$ cat src/rtl/apb_pkg.sv
// Shared APB definitions: bus widths, completer FSM states and the
// byte-strobe merge helper used by APB register completers.
package apb_pkg;

  localparam int APB_ADDR_W = 16;
  localparam int APB_DATA_W = 32;

  typedef enum logic {
    ST_IDLE,
    ST_ACCESS
  } apb_state_e;

  function automatic logic [APB_DATA_W-1:0] apb_strb_merge(
    input logic [APB_DATA_W-1:0]   old_v,
    input logic [APB_DATA_W-1:0]   new_v,
    input logic [APB_DATA_W/8-1:0] strb
  );
    logic [APB_DATA_W-1:0] r;
    r = old_v;
    for (int b = 0; b < APB_DATA_W/8; b++) begin
      if (strb[b]) r[8*b +: 8] = new_v[8*b +: 8];
    end
    return r;
  endfunction

endpackage

$ cat src/rtl/apb_wait_ctrl.sv
// Wait-state counter for an APB completer: loaded at setup,
// counts down during access, ready once it reaches zero.
module apb_wait_ctrl #(
  parameter int WAIT_STATES = 0
) (
  input  logic clk_i,
  input  logic rst_i,
  input  logic load_i,
  input  logic dec_i,
  output logic ready_o
);

  logic [3:0] wcnt_q;
  logic [3:0] wcnt_d;

  always_comb begin
    wcnt_d = wcnt_q;
    if (load_i) begin
      wcnt_d = 4'(WAIT_STATES);
    end else if (dec_i && (wcnt_q != 4'd0)) begin
      wcnt_d = wcnt_q - 4'd1;
    end
  end

  always_ff @(posedge clk_i or posedge rst_i) begin
    if (rst_i) wcnt_q <= 4'd0;
    else       wcnt_q <= wcnt_d;
  end

  assign ready_o = (wcnt_q == 4'd0);

endmodule

$ cat src/rtl/apb_reg_completer.sv
// APB4 register-bank completer with ID/XFER_CNT status words, wait states
// and PSLVERR. Define APB_PROT_CHECK_EN to reject unprivileged RW writes.
module apb_reg_completer
  import apb_pkg::*;
#(
  parameter int          NUM_REGS    = 8,
  parameter int          WAIT_STATES = 0,
  parameter logic [31:0] ID_VALUE    = 32'hA9B0_0001
) (
  input  logic                     HCLK,
  input  logic                     HRESET,
  input  logic                     PCLKEN,
  input  logic                     PSEL,
  input  logic                     PENABLE,
  input  logic                     PWRITE,
  input  logic [APB_ADDR_W-1:0]    PADDR,
  input  logic [3:0]               PSTRB,
  input  logic [2:0]               PPROT,
  input  logic [APB_DATA_W-1:0]    PWDATA,
  output logic [APB_DATA_W-1:0]    PRDATA,
  output logic                     PREADY,
  output logic                     PSLVERR,
  output logic [NUM_REGS*32-1:0]   reg_out
);

  localparam int IDX_W = APB_ADDR_W - 2;
  localparam logic [IDX_W-1:0] RW_END  = IDX_W'(NUM_REGS);
  localparam logic [IDX_W-1:0] ID_IDX  = IDX_W'(NUM_REGS);
  localparam logic [IDX_W-1:0] CNT_IDX = IDX_W'(NUM_REGS + 1);

  apb_state_e state_q, state_d;
  logic                   err_q, err_d;
  logic [31:0]            rdata_q, rdata_d;
  logic [IDX_W-1:0]       idx_q, idx_d;
  logic [31:0]            cnt_q, cnt_d;
  logic [NUM_REGS-1:0][31:0] regs_q;

  logic [IDX_W-1:0] idx;
  logic [31:0]      rd_mux;
  logic             is_rw, is_ro, prot_err, dec_err;
  logic             setup, access, wready;
  logic             load, dec, commit;
  logic             unused_pins;

  assign idx         = PADDR[APB_ADDR_W-1:2];
  assign unused_pins = ^{PPROT, PADDR[1:0]};

  always_comb begin
    rd_mux = '0;
    for (int k = 0; k < NUM_REGS; k++) begin
      if (idx == IDX_W'(k)) rd_mux = regs_q[k];
    end
    if (idx == ID_IDX)  rd_mux = ID_VALUE;
    if (idx == CNT_IDX) rd_mux = cnt_q;
  end

  assign is_rw = (idx < RW_END);
  assign is_ro = (idx == ID_IDX) || (idx == CNT_IDX);

`ifdef APB_PROT_CHECK_EN
  assign prot_err = PWRITE && is_rw && !PPROT[0];
`else
  assign prot_err = 1'b0;
`endif

  assign dec_err = !(is_rw || is_ro) || (PWRITE && is_ro) || prot_err;

  assign setup  = PCLKEN && PSEL && !PENABLE;
  assign access = (state_q == ST_ACCESS);

  apb_wait_ctrl #(
    .WAIT_STATES(WAIT_STATES)
  ) u_wait (
    .clk_i  (HCLK),
    .rst_i  (HRESET),
    .load_i (load),
    .dec_i  (dec),
    .ready_o(wready)
  );

  always_comb begin
    state_d = state_q;
    err_d   = err_q;
    rdata_d = rdata_q;
    idx_d   = idx_q;
    cnt_d   = cnt_q;
    load    = 1'b0;
    dec     = 1'b0;
    commit  = 1'b0;
    unique case (state_q)
      ST_IDLE: begin
        if (setup) begin
          err_d   = dec_err;
          rdata_d = rd_mux;
          idx_d   = idx;
          load    = 1'b1;
          state_d = ST_ACCESS;
        end
      end
      ST_ACCESS: begin
        if (PCLKEN) begin
          dec = !wready;
          if (!PSEL) begin
            state_d = ST_IDLE;
          end else if (PENABLE && wready) begin
            commit  = PWRITE && !err_q;
            cnt_d   = cnt_q + 32'd1;
            state_d = ST_IDLE;
          end
        end
      end
    endcase
  end

  always_ff @(posedge HCLK or posedge HRESET) begin
    if (HRESET) begin
      state_q <= ST_IDLE;
      err_q   <= 1'b0;
      rdata_q <= '0;
      idx_q   <= '0;
      cnt_q   <= '0;
    end else begin
      state_q <= state_d;
      err_q   <= err_d;
      rdata_q <= rdata_d;
      idx_q   <= idx_d;
      cnt_q   <= cnt_d;
    end
  end

  // Write data and strobes are taken from the completing cycle.
  always_ff @(posedge HCLK or posedge HRESET) begin
    if (HRESET) begin
      regs_q <= '0;
    end else if (commit) begin
      for (int k = 0; k < NUM_REGS; k++) begin
        if (idx_q == IDX_W'(k))
          regs_q[k] <= apb_strb_merge(regs_q[k], PWDATA, PSTRB);
      end
    end
  end

  assign PREADY  = access && wready;
  assign PRDATA  = (PREADY && !PWRITE) ? rdata_q : '0;
  assign PSLVERR = PREADY && err_q;
  assign reg_out = regs_q;

endmodule
$ cat config.mk
export PLATFORM = asap7
export DESIGN_NAME = apb_reg_completer
export DESIGN_NICKNAME = d
export VERILOG_FILES = /design/src/rtl/apb_pkg.sv /design/src/rtl/apb_wait_ctrl.sv /design/src/rtl/apb_reg_completer.sv
export SDC_FILE = /design/constraint.sdc
export NUM_CORES = 1
export LEC_CHECK = 0
export ABC_AREA = 1
export BUFFER_PORTS_ARGS = -buffer_cell BUFx4_ASAP7_75t_R
export CAP_MARGIN = 40
export CELL_PAD_IN_SITES_DETAIL_PLACEMENT = 0
export CELL_PAD_IN_SITES_GLOBAL_PLACEMENT = 1
export CORE_MARGIN = 1
export CORE_UTILIZATION = 40
export CORNER = TC
export DETAILED_ROUTE_END_ITERATION = 8
export GPL_TIMING_DRIVEN = 0
export PLACE_DENSITY_LB_ADDON = 0.1
export SYNTH_ARGS = -nofsm -noshare
export SYNTH_HDL_FRONTEND = slang
export SYNTH_SLANG_ARGS = --single-unit
$ cat constraint.sdc
# times in ps, capacitances in fF
create_clock -name HCLK -period 1460 [get_ports HCLK]
set_clock_uncertainty 5 [all_clocks]
set_input_delay 146 -clock HCLK [delete_from_list [all_inputs] [get_ports HCLK]]
set_output_delay 146 -clock HCLK [all_outputs]
set_load 1 [all_outputs]
Yosys cells after proc, flatten, opt, wreduce, memory -nomap -nowiden. Index checks and enable logic that the tools add are counted.

Add/subtract/negate cells: 2. Multiply operators: 0. Div/mod/pow operators: 0. Order comparisons: 1. Eq/ne operators: 16. Shift-type cells: 0. Muxes and demuxes: 25. Bitwise operators: 1. Reductions and logical operators: 56.

Operators with widths (count): $mux 32 (11); $eq 14x3->1 const B (8); $reduce_and 3->1 (32); $eq 14x2->1 const B (4); $add 32x1->32 const B (1); $eq 14x1->1 const B (2); $eq 14x4->1 const B (2); $logic_not 14->1 (2); $lt 14x4->1 const B (1); $mux 1 (11); $logic_and 1x1->1 (9); $mux 4 (2); $logic_not 1->1 (5); $logic_not 4->1 (1); $reduce_and 4->1 (1); $reduce_bool 4->1 (1); $sub 4x1->4 const B (1); $logic_or 1x1->1 (3); $pmux 1 s2 (1); $reduce_and 2->1 (1); $reduce_bool 2->1 (1); $not 1->1 (1).

Register bits: 340. Latch bits: 0. Bits in writable memories: 0. Bits in read-only memories: 0. Logic and storage cells: 139. Memories kept: 0.

Longest topological paths before layout. Gate-level depths: netlist (run 1).

Word-level depth: 11. Mapped depth: 12. Mapped depth without buffers: 11.

By module. Synthesis (run 1) repeated with hierarchy kept, for this count alone.

Cell total of the unflattened synthesis: 2074. Area total of the unflattened synthesis: 283.610 um^2.

By module, submodules not included: apb_reg_completer (times used 1, cells an instance 2042, area an instance 279.309 um^2, seq. area each 127.371 um^2); apb_wait_ctrl (times used 1, cells an instance 32, area an instance 4.301 um^2, seq. area each 1.516 um^2).

Least setup slack after synthesis (run 1). OpenSTA, ideal clock, no wires.

Path kind: in2reg. Start point: input PADDR[15]. End point: register rdata_q[22]. Data arrival time: 368.4 ps. Required time: 1432.6 ps. Setup slack: 1064.2 ps. Cell stages on the path: 10. Path buffers: 2. Cell sequence: NOR2x1 > NAND3x2 > INVx3 > AND5x1 > BUFx3 > AND2x4 > INVx3 > BUFx4f > OA21x2 > AOI21x1.

Word-level cells in the longest chain between the ends: 11. Elaborated cells on any way between the ends: 20. Those cells by class: eq/ne (9); mux (10); reduce/logical (1).

RTL lines: start, declared (line apb_reg_completer.sv:16) `input logic [APB_ADDR_W-1:0] PADDR,`; $logic_not 14->1 (line apb_reg_completer.sv:51) `if (idx == IDX_W'(k)) rd_mux = regs_q[k];`; $mux 32 (8 in series) (line apb_reg_completer.sv:51); $mux 32 (line apb_reg_completer.sv:53) `if (idx == ID_IDX) rd_mux = ID_VALUE;`; $mux 32 * (line apb_reg_completer.sv:54) `if (idx == CNT_IDX) rd_mux = cnt_q;`; end signal, assigned (line apb_reg_completer.sv:125) `rdata_q <= rdata_d;`; end, declared (line apb_reg_completer.sv:33) `logic [31:0] rdata_q, rdata_d;`.

Every way passes the cells marked *; elsewhere a longest branch is shown, timed or not. A chain may end at the register's enable or synchronous reset.

Worst setup path after layout (run 1).
Start point: register u_wait.wcnt_q[2]. End point: output PRDATA[23].

Word-level cells in the longest chain between the ends: 4.

RTL lines: start, declared (line apb_wait_ctrl.sv:13) `logic [3:0] wcnt_q;`; start signal, assigned (line apb_wait_ctrl.sv:27) `else wcnt_q <= wcnt_d;`; $logic_not 4->1 (line apb_wait_ctrl.sv:30) `assign ready_o = (wcnt_q == 4'd0);`; $logic_and 1x1->1 (line apb_reg_completer.sv:143) `assign PREADY = access && wready;`; $logic_and 1x1->1 (line apb_reg_completer.sv:144) `assign PRDATA = (PREADY && !PWRITE) ? rdata_q : '0;`; $mux 32 (line apb_reg_completer.sv:144); end, declared (line apb_reg_completer.sv:20) `output logic [APB_DATA_W-1:0] PRDATA,`.

No other way between the ends.

==> reports/qor.csv, run 1 <==
metric,value,unit
status,finished clean,
postCtsSetupBuffers,0,
nets,2774,
cts_sinks,340,
crit_top_cell,AND2x2,
wl_per_cell,2.87,µm
hp-start,cnt_q[6],
path_buf_inv,3,
globalplace.congestion,0.580,
drive_gt1_frac,0.275,
r2r_start,u_wait.wcnt_q[2],
synth.avg_cell_area,0.140,µm²
reg2reg_slack,1102,ps
num_rows,97,
coreArea,690,µm²
worstMarginPinSlew,111,ps
startpoint_type,flop,
crit_family,simple AND/OR/NAND/NOR gates,
max-clock-path-buffers,3,
dr_wl_m3,4140,µm
grt_setup_unrepaired,false,
crit_path_top_delay_cell,DFFASRHQNx1,
viasPerCell,7.14,
finalWirelength,8510,µm
crit_chain,"AND4x2, AND2x2, INVx1, NOR2x1, BUFx2, AND2x2, BUFx4",
antenna_cells,0,
crit_path_max_incr_delay,68,ps
grt_use_total,0.125,
fin_cells,2970,
grt_max_degree,59,
drt_first_pass_iters,5,
ctsResizeCount,0,
clk_latency,93,ps
syn_to_final_growth,24.4,%
tritoncts,built,
place_hpwl,6560,µm
max_freq,1850,MHz
drc,0,
synth_area_leaders,"DFFASRHQNx1 (46%), NOR2x1 (11%), AO21x1 (8.7%)",
cp.arrival,390,ps
worstHoldPathCells,1,
final_cell_mix,"BUFx4 (345), NOR2x1 (342), DFFASRHQNx1 (340), TIEHIx1 (340), INVx1 (333)",
grt_pass1_vias,19300,
io_buffers,345,
synth_top_cell_area_share,0.461,
ant_nets,0,
post-place-cells,2933,
route.m4.wl,866,µm
cts_made_buffers,21,
die_w,28.4,µm
ys_seq_area_frac,0.461,
end_kind,output port,
maxSlewHeadroom,0.652,
min_period,541,ps
use_m3,0.258,
min_to,cnt_q[6],
p_per_area,1560,nW/µm²
peakVddDrop,1.20,mV
grt_pass1_wl,12200,µm
initial_utilization,0.405,
ys_ff_latch,340,
busiest_layer,M2,
die-area,808,µm²
m4_usage,0.0369,
root_buffer,BUFx8,
htreeDepth,1,
p_leak,363,nW
drt-m2-wl,3190,µm
drt_iter0_drc,412,
hold_viol,0,
final_common_cell,BUFx4,
clkTransAtPathRegs,16,ps
cts_hold_buf,0,
postPlaceCellArea,339,µm²
syn_inst,2000,
yosys.area.top_type,DFFASRHQNx1,
utilization,0.503,
num_io_pins,351,
ff2ff_path_depth,9,
dr_total_vias,21200,
grt_overflow,0,
slew_viol_final,0,
crit_required,1309,ps
netlist_area,279,µm²
grtUsagem2,0.292,
die_y,28.4,µm
maxCapViolCount,0,
fin_crit_sh,0.371,
hp-class,reg -> reg,
postLayoutCellArea,347,µm²
ys_warn_count,1,
cp_max_fo,10,
setup_violations,0,
reg2reg_to,reg_out[160],
crit_type,reg -> out,
fin_setup_tns,0,ps
synthDistinctLibCells,37,
cells by family after synthesis:
group,after synthesis,share of synthesized area
DFF,340,0.461
AOI/OAI and AO/OA,618,0.225
buffers and inverters,432,0.101
and+or+nand+nor,584,0.198
other,1,0.000157
xor gates and xnor gates,25,0.0144
power by group:
part	switching [mW]	leakage, nW	total, mW	internal [mW]
clock network	0.104	12.7	0.216	0.112
registers	0.00856	67.6	0.256	0.248
logic	0.0392	283	0.0695	0.0300
total	0.152	363	0.542	0.390
layout make-up:
type	count	area [µm²]
clock buffers	27	7.52
tie cells	340	14.9
fillers	3774	343
plain buffers	93	13.3
flip-flops and latches	340	129
clock inverters	10	0.831
well taps	243	7.09
multi-input cells	1227	122
repair buffers	351	37.8
inverters	339	15.0
stage by stage:
step                      hold slack, ps  power [mW]  setup slack [ps]
final                               59.0       0.542               919
after CTS                           58.9       0.544               912
after detailed placement            59.4       0.332               984
after floorplan                     54.9       0.316               365
after global placement              59.0       0.337              29.7
after global routing                60.3       0.556               899
flip-flops by register name (all words and copies together), names as in the netlist:
register / count
u_wait.wcnt_q: 4
err_q: 1
access: 1
reg_out: 256
rdata_q: 32
cnt_q: 32
idx_q: 14
synth_stat cells (all sizes together):
cell / n
AND4: 14
OR3: 3
BUF: 93
AO221: 24
TIEHI: 1
AOI22: 2
OR4: 8
OR5: 2
NOR3: 7
INV: 339
OAI21: 50
OR2: 1
AND3: 17
NOR2: 342
NAND2: 71
AND5: 1
OA21: 62
NAND3: 11
XOR2: 23
XNOR2: 2
AND2: 107
AOI21: 139
AO21: 341
DFFASRHQN: 340
worst max path at each step:
stage	start	endpoint	slack, ps	cells after the start
finish	u_wait.wcnt_q[2]	PRDATA[23]	919	7
global route	u_wait.wcnt_q[2]	PRDATA[23]	899	7
floorplan	HRESET	access	365	1
global placement	HRESET	reg_out[167]	30	2
CTS	u_wait.wcnt_q[2]	PRDATA[23]	912	7
detailed placement	PADDR[11]	rdata_q[23]	984	12
routing by layer:
| metal | up-vias | share of wire |
|---|---|---|
| M7 | - | 0.00035 |
| M6 | 4 | 0 |
| M5 | 4 | 0.037 |
| M4 | 283 | 0.10 |
| M3 | 1476 | 0.49 |
| M2 | 12000 | 0.38 |
| M1 | 7421 | - |
Power figures use the tool's default switching activity.
==> inputs of run 2 (changes only) <==
==> constraint.sdc (replaced) <==
# times in ps, capacitances in fF
create_clock -name HCLK -period 540 [get_ports HCLK]
set_clock_uncertainty 5 [all_clocks]
set_input_delay 54 -clock HCLK [delete_from_list [all_inputs] [get_ports HCLK]]
set_output_delay 54 -clock HCLK [all_outputs]
set_load 1 [all_outputs]
==> reports/qor.csv, run 2 (synthesized netlist as in run 1, its figures left out) <==
metric,value,unit,change
status,finished clean,,
hold_viol,0,,unchanged
place_hpwl,6500,µm,-0.97%
viasPerCell,7.12,,-0.40%
path_buf_inv,3,,unchanged
place_worst_setup_slack,155,ps,-829 ps
fin_cells,3017,,+1.6%
cp.arrival,388,ps,-2 ps
cp-endpoint,PRDATA[23],,
crit_path_top_delay_cell,DFFASRHQNx1,,
clk_latency,92,ps,about the same
postCtsSetupBuffers,0,,unchanged
grt_pass1_wl,12000,µm,-1.1%
crit_path_max_incr_delay,68,ps,about the same
ff2ff_path_depth,9,,unchanged
wl_per_cell,2.81,µm,-1.8%
crit_chain,"AND4x2, AND2x2, INVx1, NOR2x1, BUFx2, AND2x2, BUFx4",,
ctsResizeCount,0,,unchanged
syn_to_final_growth,25.3,%,
tritoncts,built,,
p_leak,365,nW,+0.40%
reg2reg_to,reg_out[232],,
max-clock-path-buffers,3,,unchanged
setup_ws,93.0,ps,-826 ps
grt_use_total,0.123,,-0.00146
hp-class,in -> reg,,
utilization,0.507,,+0.00359
ant_nets,0,,unchanged
final_common_cell,BUFx4,,
cts_sinks,340,,unchanged
r2r_start,u_wait.wcnt_q[2],,
peakVddDrop,2.20,mV,+84%
dr_total_vias,21500,,+1.2%
min_period,447,ps,
final_cell_mix,"BUFx4 (345), NOR2x1 (342), DFFASRHQNx1 (340), TIEHIx1 (340), INVx1 (333)",,
grt_max_degree,98,,+66%
p_per_area,4190,nW/µm²,+170%
fin_hold_ws,6.27,ps,-52.7 ps
cts_made_buffers,21,,unchanged
finalWirelength,8490,µm,-0.27%
coreArea,690,µm²,unchanged
drt_iter0_drc,428,,+3.9%
startpoint,u_wait.wcnt_q[2],,
max_freq,2240,MHz,
setup_violations,0,,unchanged
drc,0,,unchanged
grt_pass1_vias,19200,,-0.62%
end_kind,output port,,
fin_crit_sh,0.828,,
htreeDepth,1,,unchanged
root_buffer,BUFx8,,
clkTransAtPathRegs,16,ps,about the same
die_y,28.4,µm,unchanged
slew_viol_final,0,,unchanged
maxCapViolCount,0,,unchanged
globalplace.congestion,0.584,,+0.74%
die-area,808,µm²,unchanged
worstMarginPinSlew,216,ps,+105 ps
drt_first_pass_iters,4,,-1
nFillCells,3744,,-0.79%
nets,2822,,+1.7%
crit_type,reg -> out,,
crit_required,481,ps,-828 ps
maxSlewHeadroom,0.325,,-0.327
startpoint_type,flop,,
postLayoutCellArea,350,µm²,+0.71%
crit_top_cell,AND2x2,,
largest_reg_flops,256,,unchanged
num_io_pins,351,,unchanged
crit_family,simple AND/OR/NAND/NOR gates,,
cp_max_fo,10,,unchanged
regArea,129,µm²,unchanged
initial_utilization,0.405,,unchanged
post-place-cells,2930,,-0.10%
antenna_cells,0,,unchanged
cp.depth,7,,unchanged
die_w,28.4,µm,unchanged
multi_input_area,122,µm²,unchanged
grt_overflow,0,,unchanged
num_rows,97,,unchanged
reg2reg_slack,176,ps,-926 ps
grt_setup_unrepaired,false,,
io_buffers,345,,unchanged
drive_gt1_frac,0.288,,+0.0123
postPlaceCellArea,338,µm²,-0.37%
-- run 2: cell types whose count changed in the layout (fill, tap and decap cells not counted), sizes merged --
| cell | before | now |
|---|---|---|
| BUF | 471 | 522 |
| INV | 349 | 345 |
-- run 2: cell type report --
cell class | count | share of cell area
inverters | 339 | 0.0430
plain buffers | 93 | 0.0380
clock buffers | 30 | 0.0226
flip-flops and latches | 340 | 0.368
repair buffers | 399 | 0.115
multi-input cells | 1227 | 0.349
tie cells | 340 | 0.0425
clock inverters | 6 | 0.00129
well taps | 243 | 0.0202
-- run 2: worst reg2reg max path, delay by kind of cell (launching register included) --
kind | cells | stage delay, ps
simple gates | 5 | 167
buf+inv | 3 | 85
flops | 1 | 68
compound gates | 1 | 27
-- run 2: report_power, final --
| group | internal (mW) | total, mW | switching [mW] |
|---|---|---|---|
| logic | 0.0832 | 0.191 | 0.108 |
| clock network | 0.310 | 0.582 | 0.271 |
| registers | 0.671 | 0.694 | 0.0230 |
| total | 1.06 | 1.47 | 0.402 |
-- run 2: per-layer routing --
metal | global-route usage | routed length, µm
M7 | 0 | 0
M6 | 0 | 0
M5 | 0.0252 | 286
M4 | 0.0353 | 838
M3 | 0.254 | 4150
M2 | 0.289 | 3220
-- run 2: worst min path at each step --
stage               startpoint  slack [ps]  cells after the start   endpoint
floorplan             cnt_q[6]          55                      1   cnt_q[6]
global placement      cnt_q[6]          59                      1   cnt_q[6]
detailed placement    cnt_q[6]          60                      1   cnt_q[6]
CTS                  PADDR[13]         0.3                      3  idx_q[11]
global route         PADDR[13]         0.2                      3  idx_q[11]
finish                  PCLKEN           6                      4     access
-- run 2: per-stage QoR --
step / power [mW] / TNS, ps
finish: 1.47 / 0
detailed placement: 0.893 / 0
CTS: 1.47 / 0
global route: 1.51 / 0
floorplan: 0.846 / 0
global placement: 0.899 / -53237
-- run 2: what timing repair did --
| item | in CTS | in global routing |
|---|---|---|
| endpoints found under the setup margin | 0 | 0 |
| hold buffers | 49 | 2 |
| endpoints found under the hold margin | 343 | 2 |
==> inputs of run 3 (changes only) <==
--- a/config.mk
+++ b/config.mk
@@ -5,7 +5,7 @@
 export SDC_FILE = /design/constraint.sdc
 export NUM_CORES = 1
 export LEC_CHECK = 0
-export ABC_AREA = 1
+export ABC_AREA = 0
 export BUFFER_PORTS_ARGS = -buffer_cell BUFx4_ASAP7_75t_R
 export CAP_MARGIN = 40
 export CELL_PAD_IN_SITES_DETAIL_PLACEMENT = 0
==> constraint.sdc (replaced) <==
# times in ps, capacitances in fF
create_clock -name HCLK -period 400 [get_ports HCLK]
set_clock_uncertainty 5 [all_clocks]
set_input_delay 40 -clock HCLK [delete_from_list [all_inputs] [get_ports HCLK]]
set_output_delay 40 -clock HCLK [all_outputs]
set_load 1 [all_outputs]
==> reports/qor.csv, run 3 <==
metric,value,unit,change
status,finished clean,,
clk_latency,93,ps,about the same
dr_total_vias,22900,,+6.7%
synth_area_leaders,"DFFASRHQNx1 (46%), OA21x2 (11%), NAND2x1 (10%)",,
die_w,28.4,µm,-0.25%
crit_required,468,ps,-13 ps
slew_viol_final,0,,unchanged
place_hpwl,7000,µm,+7.7%
grt_overflow,0,,unchanged
root_buffer,BUFx8,,
initial_utilization,0.403,,-0.00133
min_period,394,ps,
cts_made_buffers,21,,unchanged
crit_chain,"AND4x2, BUFx6f, NAND3x2, OR4x1, OR4x1, BUFx6f, OR5x1, XOR2x2",,
pwr-share-comb,0.209,,+0.079
die_y,28.4,µm,-0.25%
largest_reg_flops,256,,unchanged
io_buffers,342,,-0.87%
finalWirelength,8990,µm,+5.9%
die-area,804,µm²,-0.49%
htreeDepth,1,,unchanged
drc,0,,unchanged
grt_pass1_wl,12700,µm,+5.7%
synth_common_cells,"DFFASRHQNx1 (340), NAND2x1 (320), OA21x2 (305)",,
power.share.clock,0.325,,-0.072
synth.avg_cell_area,0.139,µm²,-0.68%
setup_ws,5.63,ps,-87.4 ps
fin_hold_ws,6.93,ps,+0.665 ps
post-place-cells,2930,,unchanged
internal_power,1.66,mW,+56%
end_kind,flop,,
synth.most_common_cell,DFFASRHQNx1,,
crit_path_top_delay_cell,DFFASRHQNx1,,
clkTransAtPathRegs,16,ps,about the same
crit_path_max_incr_delay,62,ps,-6 ps
hold_viol,0,,unchanged
path_buf_inv,2,,-1
ys_ff_latch,340,,unchanged
netlist_area,278,µm²,-0.53%
postLayoutCellArea,354,µm²,+1.2%
num_io_pins,351,,unchanged
fin_crit_sh,0.986,,
final_common_cell,BUFx4,,
sw_frac_of_total,0.291,,+0.0171
final_cell_mix,"BUFx4 (342), DFFASRHQNx1 (340), TIEHIx1 (340)",,
place_worst_setup_slack,-35.5,ps,-190 ps
grt_pass1_vias,20100,,+4.4%
max-clock-path-buffers,3,,unchanged
p_sw,683,µW,+70%
ant_nets,0,,unchanged
fin_cells,3084,,+2.2%
coreArea,689,µm²,-0.20%
peakVddDrop,3.01,mV,+37%
nets,2893,,+2.5%
ys.flop_type,DFFASRHQNx1,,
grt_use_total,0.130,,+0.00696
utilization,0.514,,+0.00701
setup_violations,0,,unchanged
ys_warn_count,1,,unchanged
grt_max_degree,123,,+26%
globalplace.congestion,0.584,,about the same
drt_first_pass_iters,4,,unchanged
cts_sinks,340,,unchanged
ys_seq_area_frac,0.464,,+0.00247
max_freq,2540,MHz,
synthArstFlopShare,1.00,,unchanged
num_rows,97,,unchanged
crit_family,simple AND/OR/NAND/NOR gates,,
p_per_area,6620,nW/µm²,+58%
wl_per_cell,2.92,µm,+3.6%
synth_top_cell_area_share,0.464,,+0.00247
cp.arrival,462,ps,+74 ps
cp_max_fo,10,,unchanged
hp-class,in -> reg,,
yosys.area.top_type,DFFASRHQNx1,,
syn_inst,2003,,+0.15%
maxSlewHeadroom,0.141,,-0.183
crit_type,reg -> reg,,
worstMarginPinSlew,275,ps,+58.7 ps
postPlaceCellArea,336,µm²,-0.52%
syn_to_final_growth,27.4,%,
drt_iter0_drc,502,,+17%
maxCapViolCount,0,,unchanged
drive_gt1_frac,0.408,,+0.121
p_leak,349,nW,-4.5%
viasPerCell,7.43,,+4.4%
antenna_cells,0,,unchanged
startpoint_type,flop,,
synthDistinctLibCells,31,,-16%
seqPwrFrac,0.466,,-0.007
tritoncts,built,,
run 3: path summary, 6_finish.rpt:
check,start,end,slack (ps),cells after the start
max,u_wait.wcnt_q[0],cnt_q[28],6,8
min,PADDR[3],idx_q[1],7,4
max reg2reg,u_wait.wcnt_q[0],cnt_q[28],6,8
min reg2reg,reg_out[237],reg_out[237],65,2
max in group asynchronous,HRESET,reg_out[57],167,7
min in group asynchronous,HRESET,reg_out[170],18,5
run 3: timing repair:
item | 4_1_cts | 5_1_grt
hold buffers | 113 | 0
setup buffers | 9 | 10
endpoints found under the hold margin | 318 | 0
endpoints found under the setup margin | 103 | 100
resized for setup | 10 | 9
pin swaps | 3 | 3
cloned | 0 | 1
run 3: layout make-up:
type | count | area, µm²
Clock buffer | 30 | 7.68
Fill cell | 3837 | 335
Buffer | 152 | 11.4
Tap cell | 243 | 7.09
Inverter | 274 | 12.1
Multi-Input combinational cell | 1225 | 126
Timing Repair Buffer | 478 | 46.2
Sequential cell | 340 | 129
Tie cell | 340 | 14.9
Clock inverter | 2 | 0.175
run 3: worst min-delay path, delay by kind of cell:
kind	cells	cell delay (ps)
simple gates	1	13
compound gates	1	17
buf+inv	2	45
run 3: logic make-up (layout without fill, tap and decap cells):
group | Yosys count | after routing | share of synthesized area
buffers and inverters | 437 | 936 | 0.0860
and+or+nand+nor | 562 | 562 | 0.182
AOI/OAI and AO/OA | 634 | 634 | 0.251
other | 1 | 340 | 0.000157
DFF | 340 | 340 | 0.464
xor gates and xnor gates | 29 | 29 | 0.0167
run 3: metal layers:
layer	GRT usage	wire, µm
M7	0	0
M6	0	3
M5	0.0244	278
M4	0.0320	1030
M3	0.259	4260
M2	0.325	3420
run 3: metrics by stage:
step / power, mW / setup TNS, ps
final: 2.34 / 0
after global placement: 1.54 / -26838
after detailed placement: 1.54 / -926
after CTS: 2.32 / -5.65
after global routing: 2.40 / -2.18
after floorplan: 1.44 / 0
run 3: power by group through the flow:
| stage | Combinational (mW) | Sequential, mW | Clock (mW) |
|---|---|---|---|
| after floorplan | 0.325 | 1.12 | 0 |
| after global placement | 0.404 | 1.13 | 0 |
| after detailed placement | 0.413 | 1.12 | 0 |
| after CTS | 0.459 | 1.10 | 0.766 |
| after global routing | 0.510 | 1.10 | 0.793 |
| final | 0.490 | 1.09 | 0.761 |
